## config.mk

```make
export PLATFORM = ihp-sg13g2
export DESIGN_NAME = wb_rect_fill_flat
export DESIGN_NICKNAME = d
export VERILOG_FILES = /design/src/rtl/wb_rect_fill_if.sv /design/src/rtl/wb_rect_fill.sv /design/src/flat_wrapper.sv
export SDC_FILE = /design/constraint.sdc
export NUM_CORES = 1
export LEC_CHECK = 0
export BUFFER_PORTS_ARGS = -buffer_cell sg13g2_buf_2
export CORE_MARGIN = 22
export CORE_UTILIZATION = 39
export DETAILED_ROUTE_END_ITERATION = 8
export REMOVE_ABC_BUFFERS = 1
export SLEW_MARGIN = 5
export SYNTH_ARGS = -nofsm -noshare
export SYNTH_HDL_FRONTEND = slang
export SYNTH_SLANG_ARGS = --single-unit
```

## constraint.sdc

```tcl
create_clock -name clk -period 6.2 [get_ports clk]
set_input_delay 0.93 -clock clk [delete_from_list [all_inputs] [get_ports clk]]
set_output_delay 0.93 -clock clk [all_outputs]
set_load 0.01 [all_outputs]
```

## src/rtl/wb_rect_fill_if.sv

```systemverilog
// Purpose : bundles the command handshake, status pulses and Wishbone master
//           bus of the rectangle-fill engine into one port.
// Latency : none (pure wiring).
// Backpr. : cmd_ready gates commands; ack_i stalls each Wishbone write.
// Ports (engine = master modport, environment = slave modport):
//   cmd_valid/cmd_ready, cmd_x/y/w/h/color : rectangle command handshake
//   abort                                  : cancel the fill in progress
//   busy, done, err                        : status, done/err are 1-cycle pulses
//   cyc_o, stb_o, we_o, addr_o, data_o     : Wishbone write cycle
//   ack_i                                  : Wishbone acknowledge
interface wb_rect_fill_if #(
   parameter int CW = 24
);
   logic          cmd_valid;
   logic          cmd_ready;
   logic [9:0]    cmd_x;
   logic [8:0]    cmd_y;
   logic [10:0]   cmd_w;
   logic [9:0]    cmd_h;
   logic [CW-1:0] cmd_color;
   logic          abort;
   logic          busy;
   logic          done;
   logic          err;
   logic          cyc_o;
   logic          stb_o;
   logic          we_o;
   logic [31:0]   addr_o;
   logic [31:0]   data_o;
   logic          ack_i;

   modport master (
      input  cmd_valid, cmd_x, cmd_y, cmd_w, cmd_h, cmd_color, abort, ack_i,
      output cmd_ready, busy, done, err, cyc_o, stb_o, we_o, addr_o, data_o
   );

   modport slave (
      output cmd_valid, cmd_x, cmd_y, cmd_w, cmd_h, cmd_color, abort, ack_i,
      input  cmd_ready, busy, done, err, cyc_o, stb_o, we_o, addr_o, data_o
   );
endinterface

```

## src/rtl/wb_rect_fill.sv

```systemverilog
// Purpose : Wishbone master that fills a rectangle of the framebuffer with one
//           colour, one write per pixel in raster order.
// Latency : handshake to first stb_o 2 cycles; final ack to done 2 cycles.
// Backpr. : one command at a time (cmd_ready low while busy); each write holds
//           until ack_i, back-to-back acks give one pixel per cycle.
// Ports   : clk, rst (async, active-high) plus the wb_rect_fill_if master
//           modport (command handshake, abort, busy/done/err, Wishbone bus).
// Option  : RECT_CLIP_EN defined -> clip rectangles to the screen instead of
//           rejecting any rectangle that crosses the screen edge.
module wb_rect_fill #(
   parameter int          VGA_WIDTH       = 640,
   parameter int          VGA_HEIGHT      = 480,
   parameter int          VGA_COLOR_DEPTH = 8,
   parameter logic [31:0] BASE_ADDR       = 32'h0
)(
   input  logic           clk,
   input  logic           rst,
   wb_rect_fill_if.master bus
);
   localparam int          CW  = 3 * VGA_COLOR_DEPTH;
   localparam logic [31:0] W32 = 32'(VGA_WIDTH);
   localparam logic [31:0] H32 = 32'(VGA_HEIGHT);

   // S_DROP is the single bus-idle cycle between the last (or aborted) write
   // and the done pulse.
   typedef enum logic [2:0] {S_IDLE, S_CHECK, S_WRITE, S_DROP, S_FIN} state_t;

   state_t        r_state, w_state_nxt;
   logic [31:0]   r_x, r_y, r_w, r_h;
   logic [31:0]   r_cur_x, r_cur_y, r_row_base;
   logic [CW-1:0] r_color;
   logic          r_err;

   logic [31:0]   w_nx, w_eff_w, w_eff_h;
   logic          w_row_wrap, w_last, w_zero, w_range_err;
   logic          w_cmd_ready, w_busy, w_done, w_bus_en;

   // y * VGA_WIDTH as a sum of shifted copies of y; only used once per command.
   function automatic logic [31:0] mul_width(input logic [31:0] y);
      logic [31:0] acc;
      acc = '0;
      for (int i = 0; i < 32; i++)
         if (W32[i]) acc = acc + (y << i);
      return acc;
   endfunction

   assign w_nx       = r_cur_x + 32'd1;
   assign w_row_wrap = (w_nx == r_x + r_w);
   assign w_last     = w_row_wrap && (r_cur_y + 32'd1 == r_y + r_h);
   assign w_zero     = (r_w == 32'd0) || (r_h == 32'd0);

`ifdef RECT_CLIP_EN
   // Origin off screen is an error; otherwise trim to the visible part.
   assign w_range_err = (r_x >= W32) || (r_y >= H32);
   assign w_eff_w     = (r_w > W32 - r_x) ? (W32 - r_x) : r_w;
   assign w_eff_h     = (r_h > H32 - r_y) ? (H32 - r_y) : r_h;
`else
   assign w_range_err = (r_x + r_w > W32) || (r_y + r_h > H32);
   assign w_eff_w     = r_w;
   assign w_eff_h     = r_h;
`endif

   always_ff @(posedge clk or posedge rst) begin
      if (rst) r_state <= S_IDLE;
      else     r_state <= w_state_nxt;
   end

   always_comb begin
      w_state_nxt = r_state;
      w_cmd_ready = 1'b0;
      w_busy      = 1'b1;
      w_done      = 1'b0;
      w_bus_en    = 1'b0;
      case (r_state)
         S_IDLE: begin
            w_cmd_ready = 1'b1;
            w_busy      = 1'b0;
            if (bus.cmd_valid) w_state_nxt = S_CHECK;
         end
         S_CHECK: begin
            if (w_zero || w_range_err) w_state_nxt = S_FIN;
            else                       w_state_nxt = S_WRITE;
         end
         S_WRITE: begin
            w_bus_en = 1'b1;
            if (bus.abort || (bus.ack_i && w_last)) w_state_nxt = S_DROP;
         end
         S_DROP: w_state_nxt = S_FIN;
         S_FIN: begin
            w_done      = 1'b1;
            w_state_nxt = S_IDLE;
         end
         default: w_state_nxt = S_IDLE;
      endcase
   end

   always_ff @(posedge clk or posedge rst) begin
      if (rst) begin
         r_x        <= '0;
         r_y        <= '0;
         r_w        <= '0;
         r_h        <= '0;
         r_cur_x    <= '0;
         r_cur_y    <= '0;
         r_row_base <= '0;
         r_color    <= '0;
         r_err      <= 1'b0;
      end else begin
         case (r_state)
            S_IDLE: begin
               if (bus.cmd_valid) begin
                  r_x     <= 32'(bus.cmd_x);
                  r_y     <= 32'(bus.cmd_y);
                  r_w     <= 32'(bus.cmd_w);
                  r_h     <= 32'(bus.cmd_h);
                  r_color <= bus.cmd_color;
                  r_err   <= 1'b0;
               end
            end
            S_CHECK: begin
               // Empty rectangles take precedence over range errors.
               r_err      <= !w_zero && w_range_err;
               r_w        <= w_eff_w;
               r_h        <= w_eff_h;
               r_cur_x    <= r_x;
               r_cur_y    <= r_y;
               r_row_base <= mul_width(r_y);
            end
            S_WRITE: begin
               if (bus.abort) r_err <= 1'b1;
               if (bus.ack_i) begin
                  if (w_row_wrap) begin
                     r_cur_x    <= r_x;
                     r_cur_y    <= r_cur_y + 32'd1;
                     r_row_base <= r_row_base + W32;
                  end else begin
                     r_cur_x <= w_nx;
                  end
               end
            end
            default: ;
         endcase
      end
   end

   // Bus outputs decode straight from the state register so a reset drops
   // cyc_o/stb_o without waiting for a clock edge.
   assign bus.cmd_ready = w_cmd_ready;
   assign bus.busy      = w_busy;
   assign bus.done      = w_done;
   assign bus.err       = w_done && r_err;
   assign bus.cyc_o     = w_bus_en;
   assign bus.stb_o     = w_bus_en;
   assign bus.we_o      = w_bus_en;
   assign bus.addr_o    = w_bus_en ? (BASE_ADDR + r_row_base + r_cur_x) : 32'd0;
   assign bus.data_o    = w_bus_en ? 32'(r_color) : 32'd0;
endmodule

```

## src/flat_wrapper.sv

```systemverilog
// flat-port wrapper written by rule: the top's interface ports become plain ports
module wb_rect_fill_flat 
#(
   parameter int          VGA_WIDTH       = 640,
   parameter int          VGA_HEIGHT      = 480,
   parameter int          VGA_COLOR_DEPTH = 8,
   parameter logic [31:0] BASE_ADDR       = 32'h0
)
  (clk, rst, bus_cmd_valid, bus_cmd_x, bus_cmd_y, bus_cmd_w, bus_cmd_h, bus_cmd_color, bus_abort, bus_ack_i, bus_cmd_ready, bus_busy, bus_done, bus_err, bus_cyc_o, bus_stb_o, bus_we_o, bus_addr_o, bus_data_o);
  wb_rect_fill_if #(.CW(24)) bus_i ();
  input  logic clk;
  input  logic rst;
  input wire logic [$bits(bus_i.cmd_valid)-1:0] bus_cmd_valid;
  input wire logic [$bits(bus_i.cmd_x)-1:0] bus_cmd_x;
  input wire logic [$bits(bus_i.cmd_y)-1:0] bus_cmd_y;
  input wire logic [$bits(bus_i.cmd_w)-1:0] bus_cmd_w;
  input wire logic [$bits(bus_i.cmd_h)-1:0] bus_cmd_h;
  input wire logic [$bits(bus_i.cmd_color)-1:0] bus_cmd_color;
  input wire logic [$bits(bus_i.abort)-1:0] bus_abort;
  input wire logic [$bits(bus_i.ack_i)-1:0] bus_ack_i;
  output wire logic [$bits(bus_i.cmd_ready)-1:0] bus_cmd_ready;
  output wire logic [$bits(bus_i.busy)-1:0] bus_busy;
  output wire logic [$bits(bus_i.done)-1:0] bus_done;
  output wire logic [$bits(bus_i.err)-1:0] bus_err;
  output wire logic [$bits(bus_i.cyc_o)-1:0] bus_cyc_o;
  output wire logic [$bits(bus_i.stb_o)-1:0] bus_stb_o;
  output wire logic [$bits(bus_i.we_o)-1:0] bus_we_o;
  output wire logic [$bits(bus_i.addr_o)-1:0] bus_addr_o;
  output wire logic [$bits(bus_i.data_o)-1:0] bus_data_o;
  assign bus_i.cmd_valid = bus_cmd_valid;
  assign bus_i.cmd_x = bus_cmd_x;
  assign bus_i.cmd_y = bus_cmd_y;
  assign bus_i.cmd_w = bus_cmd_w;
  assign bus_i.cmd_h = bus_cmd_h;
  assign bus_i.cmd_color = bus_cmd_color;
  assign bus_i.abort = bus_abort;
  assign bus_i.ack_i = bus_ack_i;
  assign bus_cmd_ready = bus_i.cmd_ready;
  assign bus_busy = bus_i.busy;
  assign bus_done = bus_i.done;
  assign bus_err = bus_i.err;
  assign bus_cyc_o = bus_i.cyc_o;
  assign bus_stb_o = bus_i.stb_o;
  assign bus_we_o = bus_i.we_o;
  assign bus_addr_o = bus_i.addr_o;
  assign bus_data_o = bus_i.data_o;
  wb_rect_fill #(.VGA_WIDTH(VGA_WIDTH), .VGA_HEIGHT(VGA_HEIGHT), .VGA_COLOR_DEPTH(VGA_COLOR_DEPTH), .BASE_ADDR(BASE_ADDR)) u_core (.clk(clk), .rst(rst), .bus(bus_i));
endmodule
```

**Word-level counts from Yosys, hierarchy flattened**

Index checks and enable logic that the tools add are counted.

- Bits in registers: 164
- Bits in latches: 0
- Memory bits (writable): 0
- Memory bits (read-only): 0
- Input bits: 69
- Output and inout bits: 71
- Memories kept: 0

- Add/subtract/negate cells: 7
- Multiply operators: 0
- Divide/modulo/power cells: 0
- $lt $le $gt $ge: 2
- Equality and inequality tests: 11
- Shifts and indexed selects: 0
- Multiplexer cells: 22
- Bitwise operators: 0
- Reduce and logical (&&, ||, !) cells: 19

Operators with widths:

| cell | number |
|---|---|
| 32-bit 2-to-1 mux | 7 |
| 32-bit one-hot mux with 2 select lines | 3 |
| 32-bit by 1-bit adder with 32-bit output (second input constant) | 2 |
| 32-bit == test | 2 |
| 32-bit logical NOT | 2 |
| 32-bit by 10-bit adder with 32-bit output (second input constant) | 1 |
| 32-bit adder | 1 |
| 32-bit by 10-bit greater-than comparator with 1-bit output (second input constant) | 1 |
| 32-bit by 9-bit greater-than comparator with 1-bit output (second input constant) | 1 |
| 24-bit 2-to-1 mux | 1 |
| 16-bit by 18-bit adder with 19-bit output | 1 |
| 10-bit by 11-bit adder with 12-bit output | 1 |
| 3-bit one-hot mux with 4 select lines | 1 |
| 9-bit by 10-bit adder with 11-bit output | 1 |
| 3-bit 2-to-1 mux | 3 |
| 3-bit by 2-bit == test with 1-bit output (second input constant) | 2 |
| 1-bit 2-to-1 mux | 6 |
| 2-bit inequality test (second input constant) | 3 |
| 2-bit AND reduction | 3 |
| 3-bit AND reduction | 2 |
| 1-bit logical AND | 4 |
| 1-bit logical OR | 4 |
| 2-bit by 1-bit inequality test with 1-bit output (second input constant) | 2 |
| 3-bit by 1-bit == test with 1-bit output (second input constant) | 1 |
| 6 further kinds | 6 |

**Longest topological paths before layout**

Gate-level depths: netlist (run 1).

- Word-level depth: 7
- Gate-level depth with buffers: 18

**Least setup slack after synthesis (run 1)**

OpenSTA, ideal clock, no wires.

- Path type: register to output
- Start: register u_core.r_cur_x[8]
- End: output port bus_addr_o[30]
- Arrival: 1.726 ns
- Slack: 3.544 ns
- Stages on the path, launching flop included: 15
- Path through: dfrbpq_1 > buf_1 > a22oi_1 > o21ai_1 > a221oi_1 > or3_1 > a22oi_1 > a21o_1 > buf_1 > a21o_1 > buf_1 > a21o_1 > o21ai_1 > xnor2_1 > nor2_1

- Longest elaborated chain between the ends: 2

Ends and longest elaborated chain:

| element | line | source |
|---|---|---|
| start: declaration | wb_rect_fill.sv:30 | `logic [31:0] r_cur_x, r_cur_y, r_row_base;` |
| start signal: assignment | wb_rect_fill.sv:125 | `r_cur_x <= r_x;` |
| start signal: assignment | wb_rect_fill.sv:133 | `r_cur_x <= r_x;` |
| start signal: assignment | wb_rect_fill.sv:137 | `r_cur_x <= w_nx;` |
| 32-bit adder | wb_rect_fill.sv:155 | `assign bus.addr_o = w_bus_en ? (BASE_ADDR + r_row_base + r_cur_x) : 32'd0;` |
| 32-bit 2-to-1 mux | wb_rect_fill.sv:155 |  |
| end: declaration | flat_wrapper.sv:28 | `output wire logic [$bits(bus_i.addr_o)-1:0] bus_addr_o;` |

Every way passes these cells.

**Final worst setup path (run 1)**

- Start: register u_core.r_cur_x[1]
- End: register u_core.r_cur_x[2]

- Longest elaborated chain between the ends: 5

Ends and longest elaborated chain:

| element | line | source |
|---|---|---|
| 32-bit by 1-bit adder with 32-bit output (*) | wb_rect_fill.sv:47 | `assign w_nx = r_cur_x + 32'd1;` |
| 32-bit == test | wb_rect_fill.sv:48 | `assign w_row_wrap = (w_nx == r_x + r_w);` |
| 32-bit 2-to-1 mux (*) | wb_rect_fill.sv:132 | `if (w_row_wrap) begin` |
| 32-bit 2-to-1 mux (*) | wb_rect_fill.sv:131 | `if (bus.ack_i) begin` |
| 32-bit one-hot mux with 2 select lines (*) | wb_rect_fill.sv:109 | `case (r_state)` |

Every way passes the cells marked *; elsewhere a longest branch is shown, timed or not. The select of a mux whose other input is x is not followed.
A chain may end at the register's enable or synchronous reset.

==> results of run 1 <==
[logic make-up (layout without fill, tap and decap cells)]
| kind of cell | Yosys count | count (layout) | share of synthesized area [%] |
|---|---|---|---|
| and+or+nand+nor | 600 | 600 | 24.4 |
| AOI/OAI and AO/OA | 375 | 375 | 16.8 |
| buffers and inverters | 262 | 382 | 10.2 |
| DFF | 157 | 157 | 35.1 |
| xor gates and xnor gates | 106 | 106 | 7.01 |
| muxes | 78 | 78 | 6.45 |
| other | 1 | 8 | 0.0331 |
[layer usage]
| metal | up-vias | wire length (µm) | global-route usage (%) |
|---|---|---|---|
| Metal2 | 4992 | 23900 | 19.1 |
| Metal3 | 265 | 20100 | 11.6 |
| Metal5 | - | 9 | 0 |
| Metal1 | 5737 | - | - |
| Metal4 | 2 | 1430 | 0.00539 |
[layout make-up]
class | instances | area, µm²
clock buffer | 49 | 1500
clock inverter | 3 | 16.3
fill | 3482 | 31700
inverter | 67 | 365
multi-input combinational | 1159 | 12000
sequential | 157 | 7690
tie | 8 | 58.1
timing repair buffer | 263 | 2150
[power groups by stage]
stage               clock [mW]  sequential [mW]  combinational (mW)
finish                    1.13             2.05                2.14
global route              1.19             2.10                2.39
CTS                       1.14             2.06                2.14
detailed placement           0             2.07                2.13
global placement             0             2.06                2.09
floorplan                    0             2.05                1.63
[metrics by stage]
stage	hold WS (ns)	utilization [%]	setup slack, ns	instances	power [mW]
finish	0.313	42.9	2.38	1706	5.32
global route	0.323	42.9	1.93	1706	5.67
CTS	0.312	42.9	2.37	1706	5.33
detailed placement	0.303	40.1	2.41	1654	4.19
global placement	0.296	40.1	2.63	1654	4.15
floorplan	0.279	-	1.55	1391	3.69
[flip-flops by register name (all words and copies together) (netlist names), 9 cells and up]
signal and cells:
u_core.r_color 24, u_core.r_cur_x 32, u_core.r_cur_y 32, u_core.r_h 10, u_core.r_row_base 25, u_core.r_w 11, u_core.r_x 10, u_core.r_y 9
[how the worst min path moves through the flow]
stage                                     end                            from
2_1_floorplan   u_core.r_cur_y[3]$_DFFE_PP0P_   u_core.r_cur_y[3]$_DFFE_PP0P_
3_3_place_gp   u_core.r_cur_y[20]$_DFFE_PP0P_  u_core.r_cur_y[20]$_DFFE_PP0P_
3_5_place_dp   u_core.r_cur_y[23]$_DFFE_PP0P_  u_core.r_cur_y[23]$_DFFE_PP0P_
4_1_cts        u_core.r_cur_y[31]$_DFFE_PP0P_  u_core.r_cur_y[31]$_DFFE_PP0P_
5_1_grt         u_core.r_color[7]$_DFFE_PP0P_   u_core.r_color[7]$_DFFE_PP0P_
6_report       u_core.r_color[16]$_DFFE_PP0P_  u_core.r_color[16]$_DFFE_PP0P_
[placed cells by master, fill, tap and decap left out, types with 9 or more instances in the layout]
master,count
nand2_1,123
inv_1,70
dfrbpq_1,157
nor3_1,47
xnor2_1,86
buf_16,16
nand3b_1,9
nand2b_1,18
nor2b_1,20
or2_1,20
nand4_1,20
and2_1,72
a21oi_1,88
buf_2,131
o21ai_1,194
or4_1,10
a221oi_1,15
nor4_1,25
buf_8,33
mux2_1,78
nor2_1,143
buf_1,132
xor2_1,20
and3_1,13
a21o_1,34
nand3_1,58
a22oi_1,44
==> run summary, run 1 <==
Placed Area - 22300 µm²
Switching Share - 33.7%
CP top delay family - simple AND/OR/NAND/NOR gates
1st-pass router iterations - 5
Cell-by-cell trace of the critical path - nand4_1 -> nor3_1 -> nand4_1 -> nor4_2 -> nand4_1 -> a22oi_1 -> nand4_1 -> a221oi_1 -> buf_1 -> nand2b_1 -> buf_1 -> buf_1 -> buf_1 -> mux2_1 -> a22oi_1
P per Cell Area - 224 nW/µm²
DRT iter0 DRCs - 583
Largest net degree at the start of global routing - 17
Hold Path Cell Cnt - 1
Worst Skew - 0.00816 ns
Clk Tree Root Cell - buf_8
RSZ-0062 raised after global routing - no
Worst R2R Start - u_core.r_cur_x[1]$_DFFE_PP0P_
Tapcells - 0
Post-CTS setup buffers - 0
Combinational share of power - 40.3%
# hold bufs at CTS - 0
Finished Cell Area - 23800 µm²
Max-cap violations - 0
Fraction of power consumed by sequential logic - 38.6%
Failing checks - fanout limit
Psw - 1.79 mW
Levels on crit path - 15
Crit path to - u_core.r_cur_x[2]$_DFFE_PP0P_
Layout Nets - 1774
First-pass GRT wire length - 72.0 mm
GRT Total Usage - 7.47%
Hold WC Path Type - flip-flop to flip-flop
Ys Warns - 1
Number of global-route vias before repair - 10900
R2r endpoint - u_core.r_cur_x[2]$_DFFE_PP0P_
CTS H-tree depth - 5
Die H - 281 µm
Final Setup Violations - 0
Measured slew at the worst slew-check pin - 0.579 ns
Drt drc - 0
Grt total ovfl - 0
Area leader, netlist - dfrbpq_1
Crit path launch type - flip-flop
Worst Setup End Kind - flip-flop
Setup CP Type - flip-flop to flip-flop
Slew Limit Fails - 0
Max FO, Critical Path - 8
Diode count - 0
Inserted Clock Buffers - 49
Final worst-path cycle share - 61.6%
Placed wire-length estimate - 35.7 mm
Final Critical Period - 3.82 ns
Arr. time, crit path - 4.06 ns
TritonCTS clock tree - built
Yosys reg bits - 157
Sink Count - 157
Post-synth top cells - o21ai_1 (194), dfrbpq_1 (157), buf_1 (151)
Total vias in the final route - 11000
Fraction of layout cells with a size suffix above 1 - 11.2%
Fmax - 262 MHz
Maximum clock path buffer count - 3
Worst EP required - 6.44 ns
Resize count post-CTS - 0
Crit path launch - u_core.r_cur_x[1]$_DFFE_PP0P_
Cells after Synth - 1579
Slew headroom - 76.9%
Area share of the largest cell type after synthesis - 35.1%
Die Width - 281 µm
Clk pwr share - 21.1%
DIE AREA - 79100 µm²
Worst-path clk slew - 0.03 ns
Vias/cell - 6.45
Final antenna-violating net count - 0
Top FF cell, synth - dfrbpq_1
RePlAce Congestion - 0.522
Clock Latency Late Sink - 0.38 ns
Avg Inst Size Synth - 13.9 µm²
Bufs and invs on worst path - 4
Most frequent cell after synthesis - o21ai_1
Port Buf Inserts - 131
R2r setup slk - 2.38 ns
Slowest-stage cell, CP - nand4_1
Max incr delay on CP - 0.41 ns
Leak - 2090 nW
FF-to-FF path depth - 15
Status - finished with violations
Synth unique cells - 33
Pint - 3.53 mW
Final Hold Viols - 0
Starting density of the core - 39.6%
Peak supply drop - 3.01 mV
Post-Syn Area - 21900 µm²
FP Rows - 62
I/O pins - 140
WL per Instance - 26.6 µm
Layout Area Growth over Synthesis - 8.37%
Initial antenna violation count - 0
Largest cells by area after synthesis - dfrbpq_1 (35%), o21ai_1 (8.0%), mux2_1 (6.5%), xnor2_1 (5.7%), buf_1 (5.0%)
Detailed Route WL - 45.5 mm
Setup TNS - 0 ns
Placeable Area - 55500 µm²
Seq/Total Area, Yosys - 35.1%
Max-fanout violation count - 1
Note: power is estimated with default switching activity, not from simulation.
==> inputs of run 2 (changes only) <==
==> constraint.sdc (replaced) <==
create_clock -name clk -period 3.92 [get_ports clk]
set_input_delay 0.588 -clock clk [delete_from_list [all_inputs] [get_ports clk]]
set_output_delay 0.588 -clock clk [all_outputs]
set_load 0.01 [all_outputs]
==> run 2 against run 1 <==
  * The run still ends with fanout limit unresolved
  * Global-route usage about the same
  * Critical path depth down 1
  * Fmax up 9.3%
  * Via count up 0.45%
  * Cell count up 0.29%
  * Register-to-register slack worse by 2.0 ns
  * Setup slack worse by 2.0 ns
  * Worst hold slack worse by 0.0050 ns
  * Combinational power up 58%
  * Critical path type unchanged
  * Critical endpoint is now u_core.r_row_base[27]$_DFFE_PP0P_
  * Highest routed layer unchanged
==> run summary, run 2 (same netlist as run 1, synthesis figures left out) <==
DRT iter0 DRCs - 604 (+3.6%)
Post-Layout Cell Count - 1711 (+0.29%)
Setup CP Type - flip-flop to flip-flop
Final worst slack - 0.424 ns (-1.95 ns)
Post-CTS setup buffers - 0 (unchanged)
Status - finished with violations
Grt total ovfl - 0 (unchanged)
Most common cell after layout, fill and taps aside - o21ai_1
Peak supply drop - 5.73 mV (+90%)
Final worst-path cycle share - 89.2% (+28 points)
WL per Instance - 26.8 µm (+0.56%)
P per Cell Area - 354 nW/µm² (+58%)
Crit path launch type - flip-flop
RePlAce Congestion - 0.521 (about the same)
Maximum clock path buffer count - 3 (unchanged)
Number of global-route vias before repair - 11000 (+1.2%)
Drt drc - 0 (unchanged)
Slew headroom - 80.8% (+3.9 points)
Sink Count - 157 (unchanged)
First-pass GRT wire length - 72.2 mm (+0.28%)
Clock Latency Late Sink - 0.37 ns (about the same)
Max incr delay on CP - 0.44 ns (+0.03 ns)
Die Width - 281 µm (unchanged)
TritonCTS clock tree - built
Max-fanout violation count - 1 (unchanged)
Tapcells - 0 (unchanged)
Placeable Area - 55500 µm² (unchanged)
Total power - 8.42 mW (+58%)
Port Buf Inserts - 131 (unchanged)
RSZ-0062 raised after global routing - no
Fmax - 286 MHz (+9.3%)
Worst Skew - 0.00835 ns (+0.000189 ns)
FP Rows - 62 (unchanged)
Max layer used - Metal5
1st-pass router iterations - 5 (unchanged)
Starting density of the core - 39.6% (unchanged)
# hold bufs at CTS - 0 (unchanged)
Top Registers - u_core.r_cur_x x32, u_core.r_cur_y x32, u_core.r_row_base x25
Worst-path clk slew - 0.03 ns (about the same)
Fin util - 42.9% (+0.072 points)
Slowest-stage cell, CP - nand4_1
GRT Total Usage - 7.49% (+0.015 points)
Hold slack - 0.308 ns (-0.00500 ns)
Failing checks - fanout limit
Initial antenna violation count - 0 (unchanged)
CP dominant cell by count - nand4_1
Final Critical Period - 3.50 ns (-0.325 ns)
Resize count post-CTS - 0 (unchanged)
Leak - 2100 nW (+0.41%)
Inst Count DP - 1659 (+0.30%)
Max-cap violations - 0 (unchanged)
I/O pins - 140 (unchanged)
Pre-CTS WS - 0.501 ns (-1.91 ns)
Cell-by-cell trace of the critical path - nand4_1 -> nor3_1 -> nand4_1 -> nor4_2 -> nand4_1 -> a22oi_1 -> nand4_1 -> a221oi_1 -> buf_1 -> and2_1 -> buf_1 -> buf_1 -> nand3_1 -> o21ai_1
Arr. time, crit path - 3.74 ns (-0.32 ns)
Fraction of layout cells with a size suffix above 1 - 11.3% (+0.084 points)
Slew Limit Fails - 0 (unchanged)
Metal4 wire length - 1.69 mm (+18%)
Detailed Route WL - 45.8 mm (+0.85%)
Vias/cell - 6.46 (+0.15%)
Diode count - 0 (unchanged)
Hold WC Path Type - flip-flop to flip-flop
Layout Nets - 1779 (+0.28%)
DIE AREA - 79100 µm² (unchanged)
Clk Tree Root Cell - buf_8
Final Setup Violations - 0 (unchanged)
Worst Setup End Kind - flip-flop
Fill cells - 3427 (-1.6%)
R2r setup slk - 0.42 ns (-1.95 ns)
Measured slew at the worst slew-check pin - 0.481 ns (-0.0986 ns)
Most frequent cells in the layout - o21ai_1 (194), dfrbpq_1 (157), nor2_1 (143)
Worst EP required - 4.16 ns (-2.28 ns)
Max FO, Critical Path - 8 (unchanged)
Final Hold Viols - 0 (unchanged)
Inserted Clock Buffers - 49 (unchanged)
Total vias in the final route - 11000 (+0.45%)
CTS H-tree depth - 5 (unchanged)
Largest net degree at the start of global routing - 17 (unchanged)
Layout Area Growth over Synthesis - 8.55%
Metal3 routed WL - 20.4 mm (+1.2%)
Final antenna-violating net count - 0 (unchanged)
Metal2 WL - 23.8 mm (-0.56%)
Placed wire-length estimate - 35.7 mm (+0.21%)
Die H - 281 µm (unchanged)
-- run 2: cell types whose count changed in the layout (fill, tap and decap cells not counted) --
cell,delta
buf_1,+3
buf_2,+2
-- run 2: area by class of cell --
| type | instances | area, µm² | area share (%) |
|---|---|---|---|
| timing repair buffer | 268 | 2190 | 9.18 |
| tie | 8 | 58.1 | 0.244 |
| inverter | 67 | 365 | 1.53 |
| clock inverter | 3 | 16.3 | 0.0686 |
| clock buffer | 49 | 1500 | 6.32 |
| multi-input combinational | 1159 | 12000 | 50.4 |
| sequential | 157 | 7690 | 32.3 |
-- run 2: critical path, delay by kind of cell, from the launching register on --
family / cells / cell delay, ns
and+or+nand+nor: 8 / 2.03
buffers and inverters: 3 / 0.57
AOI/OAI and AO/OA: 3 / 0.53
DFF: 1 / 0.23
-- run 2: worst paths after layout --
path | startpoint | endpoint | cells after the start
worst max register to register | u_core.r_cur_x[1]$_DFFE_PP0P_ | u_core.r_row_base[27]$_DFFE_PP0P_ | 14
worst max-delay path | u_core.r_cur_x[1]$_DFFE_PP0P_ | u_core.r_row_base[27]$_DFFE_PP0P_ | 14
worst min register to register | u_core.r_cur_y[31]$_DFFE_PP0P_ | u_core.r_cur_y[31]$_DFFE_PP0P_ | 1
min in group asynchronous | rst | u_core.r_color[21]$_DFFE_PP0P_ | 2
max in group asynchronous | rst | u_core.r_cur_x[18]$_DFFE_PP0P_ | 6
worst min-delay path | u_core.r_cur_y[31]$_DFFE_PP0P_ | u_core.r_cur_y[31]$_DFFE_PP0P_ | 1
-- run 2: per-layer routing --
layer   track usage [%]  vias to the layer above
Metal2             18.6                     5014
Metal3             11.9                      299
Metal5                0                        -
Metal4            0.119                        2
Metal1                -                     5730
-- run 2: metrics by stage --
stage	setup TNS, ns	cell area, µm²
2_1_floorplan	-40.85	20100
5_1_grt	0	23800
4_1_cts	0	23800
3_3_place_gp	0	22300
3_5_place_dp	0	22300
6_report	0	23800
-- run 2: power by group --
| part | switching [mW] | total (mW) | internal, mW |
|---|---|---|---|
| Combinational | 1.88 | 3.38 | 1.50 |
| Sequential | 0.392 | 3.26 | 2.87 |
| Clock | 0.568 | 1.78 | 1.21 |
| Total | 2.84 | 8.42 | 5.58 |
==> inputs of run 3 (changes only) <==
--- a/config.mk
+++ b/config.mk
@@ -9,6 +9,7 @@
 export CORE_MARGIN = 22
 export CORE_UTILIZATION = 39
 export DETAILED_ROUTE_END_ITERATION = 8
+export PLACE_DENSITY = 0.57
 export REMOVE_ABC_BUFFERS = 1
 export SLEW_MARGIN = 5
 export SYNTH_ARGS = -nofsm -noshare
==> run 3 against run 2 <==
  * The run still ends with fanout limit unresolved
  * Routed wire length rose by 0.80%
  * Count of clock-buffer cells in the layout did not move
  * Via count fell by 1.9%
  * Critical path type unchanged
==> run summary, run 3 (same netlist as run 1, synthesis figures left out) <==
Status - finished with violations
Failing checks - fanout limit
DRT iter0 DRCs - 536 (-11%)
Fraction of power consumed by sequential logic - 38.7% (about the same)
First-pass GRT wire length - 72.7 mm (+0.69%)
Tapcells - 0 (unchanged)
Metal2 usage in global routing - 18.5% (-0.16 points)
Top Registers - u_core.r_cur_x x32, u_core.r_cur_y x32, u_core.r_row_base x25
Post-Layout Cell Count - 1708 (-0.18%)
Switching Share - 33.8% (+0.078 points)
Number of global-route vias before repair - 11000 (+0.091%)
R2r setup slk - 0.46 ns (+0.03 ns)
Hold Path Cell Cnt - 1 (unchanged)
Post-CTS setup buffers - 0 (unchanged)
Max FO, Critical Path - 8 (unchanged)
Slew Limit Fails - 0 (unchanged)
Max-fanout violation count - 1 (unchanged)
Placed wire-length estimate - 36.4 mm (+1.9%)
Fmax - 289 MHz (+0.89%)
Fill cells - 3469 (+1.2%)
Multi-input gate area in the final layout - 12000 µm² (unchanged)
Sink Count - 157 (unchanged)
Inserted Clock Buffers - 49 (unchanged)
I/O pins - 140 (unchanged)
P per Cell Area - 355 nW/µm² (+0.28%)
TritonCTS clock tree - built
Layout Area Growth over Synthesis - 8.53% (about the same)
Inst Count DP - 1656 (-0.18%)
DIE AREA - 79100 µm² (unchanged)
Arr. time, crit path - 3.72 ns (-0.02 ns)
CTS H-tree depth - 5 (unchanged)
Total vias in the final route - 10800 (-1.9%)
GRT Total Usage - 7.58% (+0.093 points)
Drt drc - 0 (unchanged)
Fin util - 42.9% (about the same)
Max-cap violations - 0 (unchanged)
Worst EP required - 4.17 ns (about the same)
Vias/cell - 6.34 (-1.7%)
Pint - 5.59 mW (+0.14%)
Peak supply drop - 4.83 mV (-16%)
Setup TNS - 0 ns (unchanged)
Pre-CTS WS - 0.588 ns (+0.0864 ns)
Resize count post-CTS - 0 (unchanged)
Leak - 2100 nW (-0.29%)
Detailed Route WL - 46.2 mm (+0.80%)
Most frequent cells in the layout - o21ai_1 (194), dfrbpq_1 (157), nor2_1 (143)
Combinational share of power - 40.2% (about the same)
Worst Min Path Start - u_core.r_row_base[31]$_DFFE_PP0P_
Grt total ovfl - 0 (unchanged)
Starting density of the core - 39.6% (unchanged)
Hold slack - 0.304 ns (-0.00346 ns)
Finished Cell Area - 23800 µm² (about the same)
# hold bufs at CTS - 0 (unchanged)
Port Buf Inserts - 131 (unchanged)
Worst Setup End Kind - flip-flop
Final Hold Viols - 0 (unchanged)
Reg area - 7690 µm² (unchanged)
FP Rows - 62 (unchanged)
Largest net degree at the start of global routing - 17 (unchanged)
WL per Instance - 27.1 µm (+0.98%)
Measured slew at the worst slew-check pin - 0.523 ns (+0.0425 ns)
Layout Nets - 1776 (-0.17%)
Die H - 281 µm (unchanged)
Metal4 Resource Use GR - 0.0593% (-0.059 points)
Final Critical Period - 3.46 ns (-0.0310 ns)
Final worst slack - 0.455 ns (+0.0310 ns)
Final Setup Violations - 0 (unchanged)
Metal3 usage - 12.4% (+0.50 points)
Setup CP Type - flip-flop to flip-flop
RePlAce Congestion - 0.519 (-0.46%)
Final antenna-violating net count - 0 (unchanged)
Clock Latency Late Sink - 0.38 ns (about the same)
1st-pass router iterations - 4 (-1)
FF-to-FF path depth - 13 (-1)
Psw - 2.86 mW (+0.49%)
Placed Area - 22300 µm² (about the same)
Placeable Area - 55500 µm² (unchanged)
Maximum clock path buffer count - 3 (unchanged)
Diode count - 0 (unchanged)
Total power - 8.45 mW (+0.26%)
Clk Tree Root Cell - buf_8
Final worst-path cycle share - 88.4% (-0.79 points)
R2r endpoint - u_core.r_row_base[28]$_DFFE_PP0P_
Die Width - 281 µm (unchanged)
Hold EP - u_core.r_row_base[31]$_DFFE_PP0P_
Clk pwr share - 21.2% (about the same)
Worst Skew - 0.0114 ns (+0.00304 ns)
Fraction of layout cells with a size suffix above 1 - 11.7% (+0.37 points)
Worst-path clk slew - 0.03 ns (about the same)
Worst R2R Start - u_core.r_cur_x[1]$_DFFE_PP0P_
RSZ-0062 raised after global routing - no
Most common cell after layout, fill and taps aside - o21ai_1
GR peak layer - Metal2
Initial antenna violation count - 0 (unchanged)
Crit path launch type - flip-flop
Hold WC Path Type - flip-flop to flip-flop
Slew headroom - 79.1% (-1.7 points)
==> run 3: cell types whose count changed in the layout (fill, tap and decap cells not counted), sizes merged <==
| cell | previous run | this run |
|---|---|---|
| buf | 317 | 314 |
==> run 3: worst max-delay path by stage <==
stage	startpoint	to
finish	u_core.r_cur_x[1]$_DFFE_PP0P_	u_core.r_row_base[28]$_DFFE_PP0P_
global route	u_core.r_cur_x[1]$_DFFE_PP0P_	u_core.r_cur_y[4]$_DFFE_PP0P_
CTS	u_core.r_cur_x[1]$_DFFE_PP0P_	u_core.r_row_base[28]$_DFFE_PP0P_
detailed placement	u_core.r_cur_x[1]$_DFFE_PP0P_	u_core.r_cur_y[2]$_DFFE_PP0P_
global placement	u_core.r_cur_x[1]$_DFFE_PP0P_	u_core.r_row_base[24]$_DFFE_PP0P_
floorplan	u_core.r_state[0]$_DFFE_PP0P_	u_core.r_row_base[13]$_DFFE_PP0P_
==> run 3: per-layer routing <==
layer	wire length [µm]	vias up
Metal5	0	-
Metal2	24400	4948
Metal4	855	0
Metal3	20900	154
Metal1	-	5731
==> run 3: layout make-up <==
cell class              instances  share of cell area (%)
repair buffers                265                    9.16
clock inverters                 3                  0.0686
multi-input cells            1159                    50.4
clock buffers                  49                    6.32
inverters                      67                    1.53
flip-flops and latches        157                    32.3
tie cells                       8                   0.244
==> run 3: worst max-delay path, stage by stage (launching register included) <==
cell	delay [ns]
dfrbpq_1	0.23
nand4_1	0.47
nor3_1	0.28
nand4_1	0.37
nor4_2	0.29
nand4_1	0.21
a22oi_1	0.13
nand4_1	0.14
a221oi_1	0.36
o21ai_1	0.30
buf_2	0.19
buf_1	0.17
o21ai_1	0.15
o21ai_1	0.06
==> run 3: power groups by stage <==
stage	registers (mW)	logic, mW	clock network (mW)
after floorplan	3.25	2.58	0
after global placement	3.28	3.34	0
after detailed placement	3.29	3.37	0
after CTS	3.27	3.39	1.81
after global routing	3.33	3.76	1.89
final	3.27	3.39	1.79
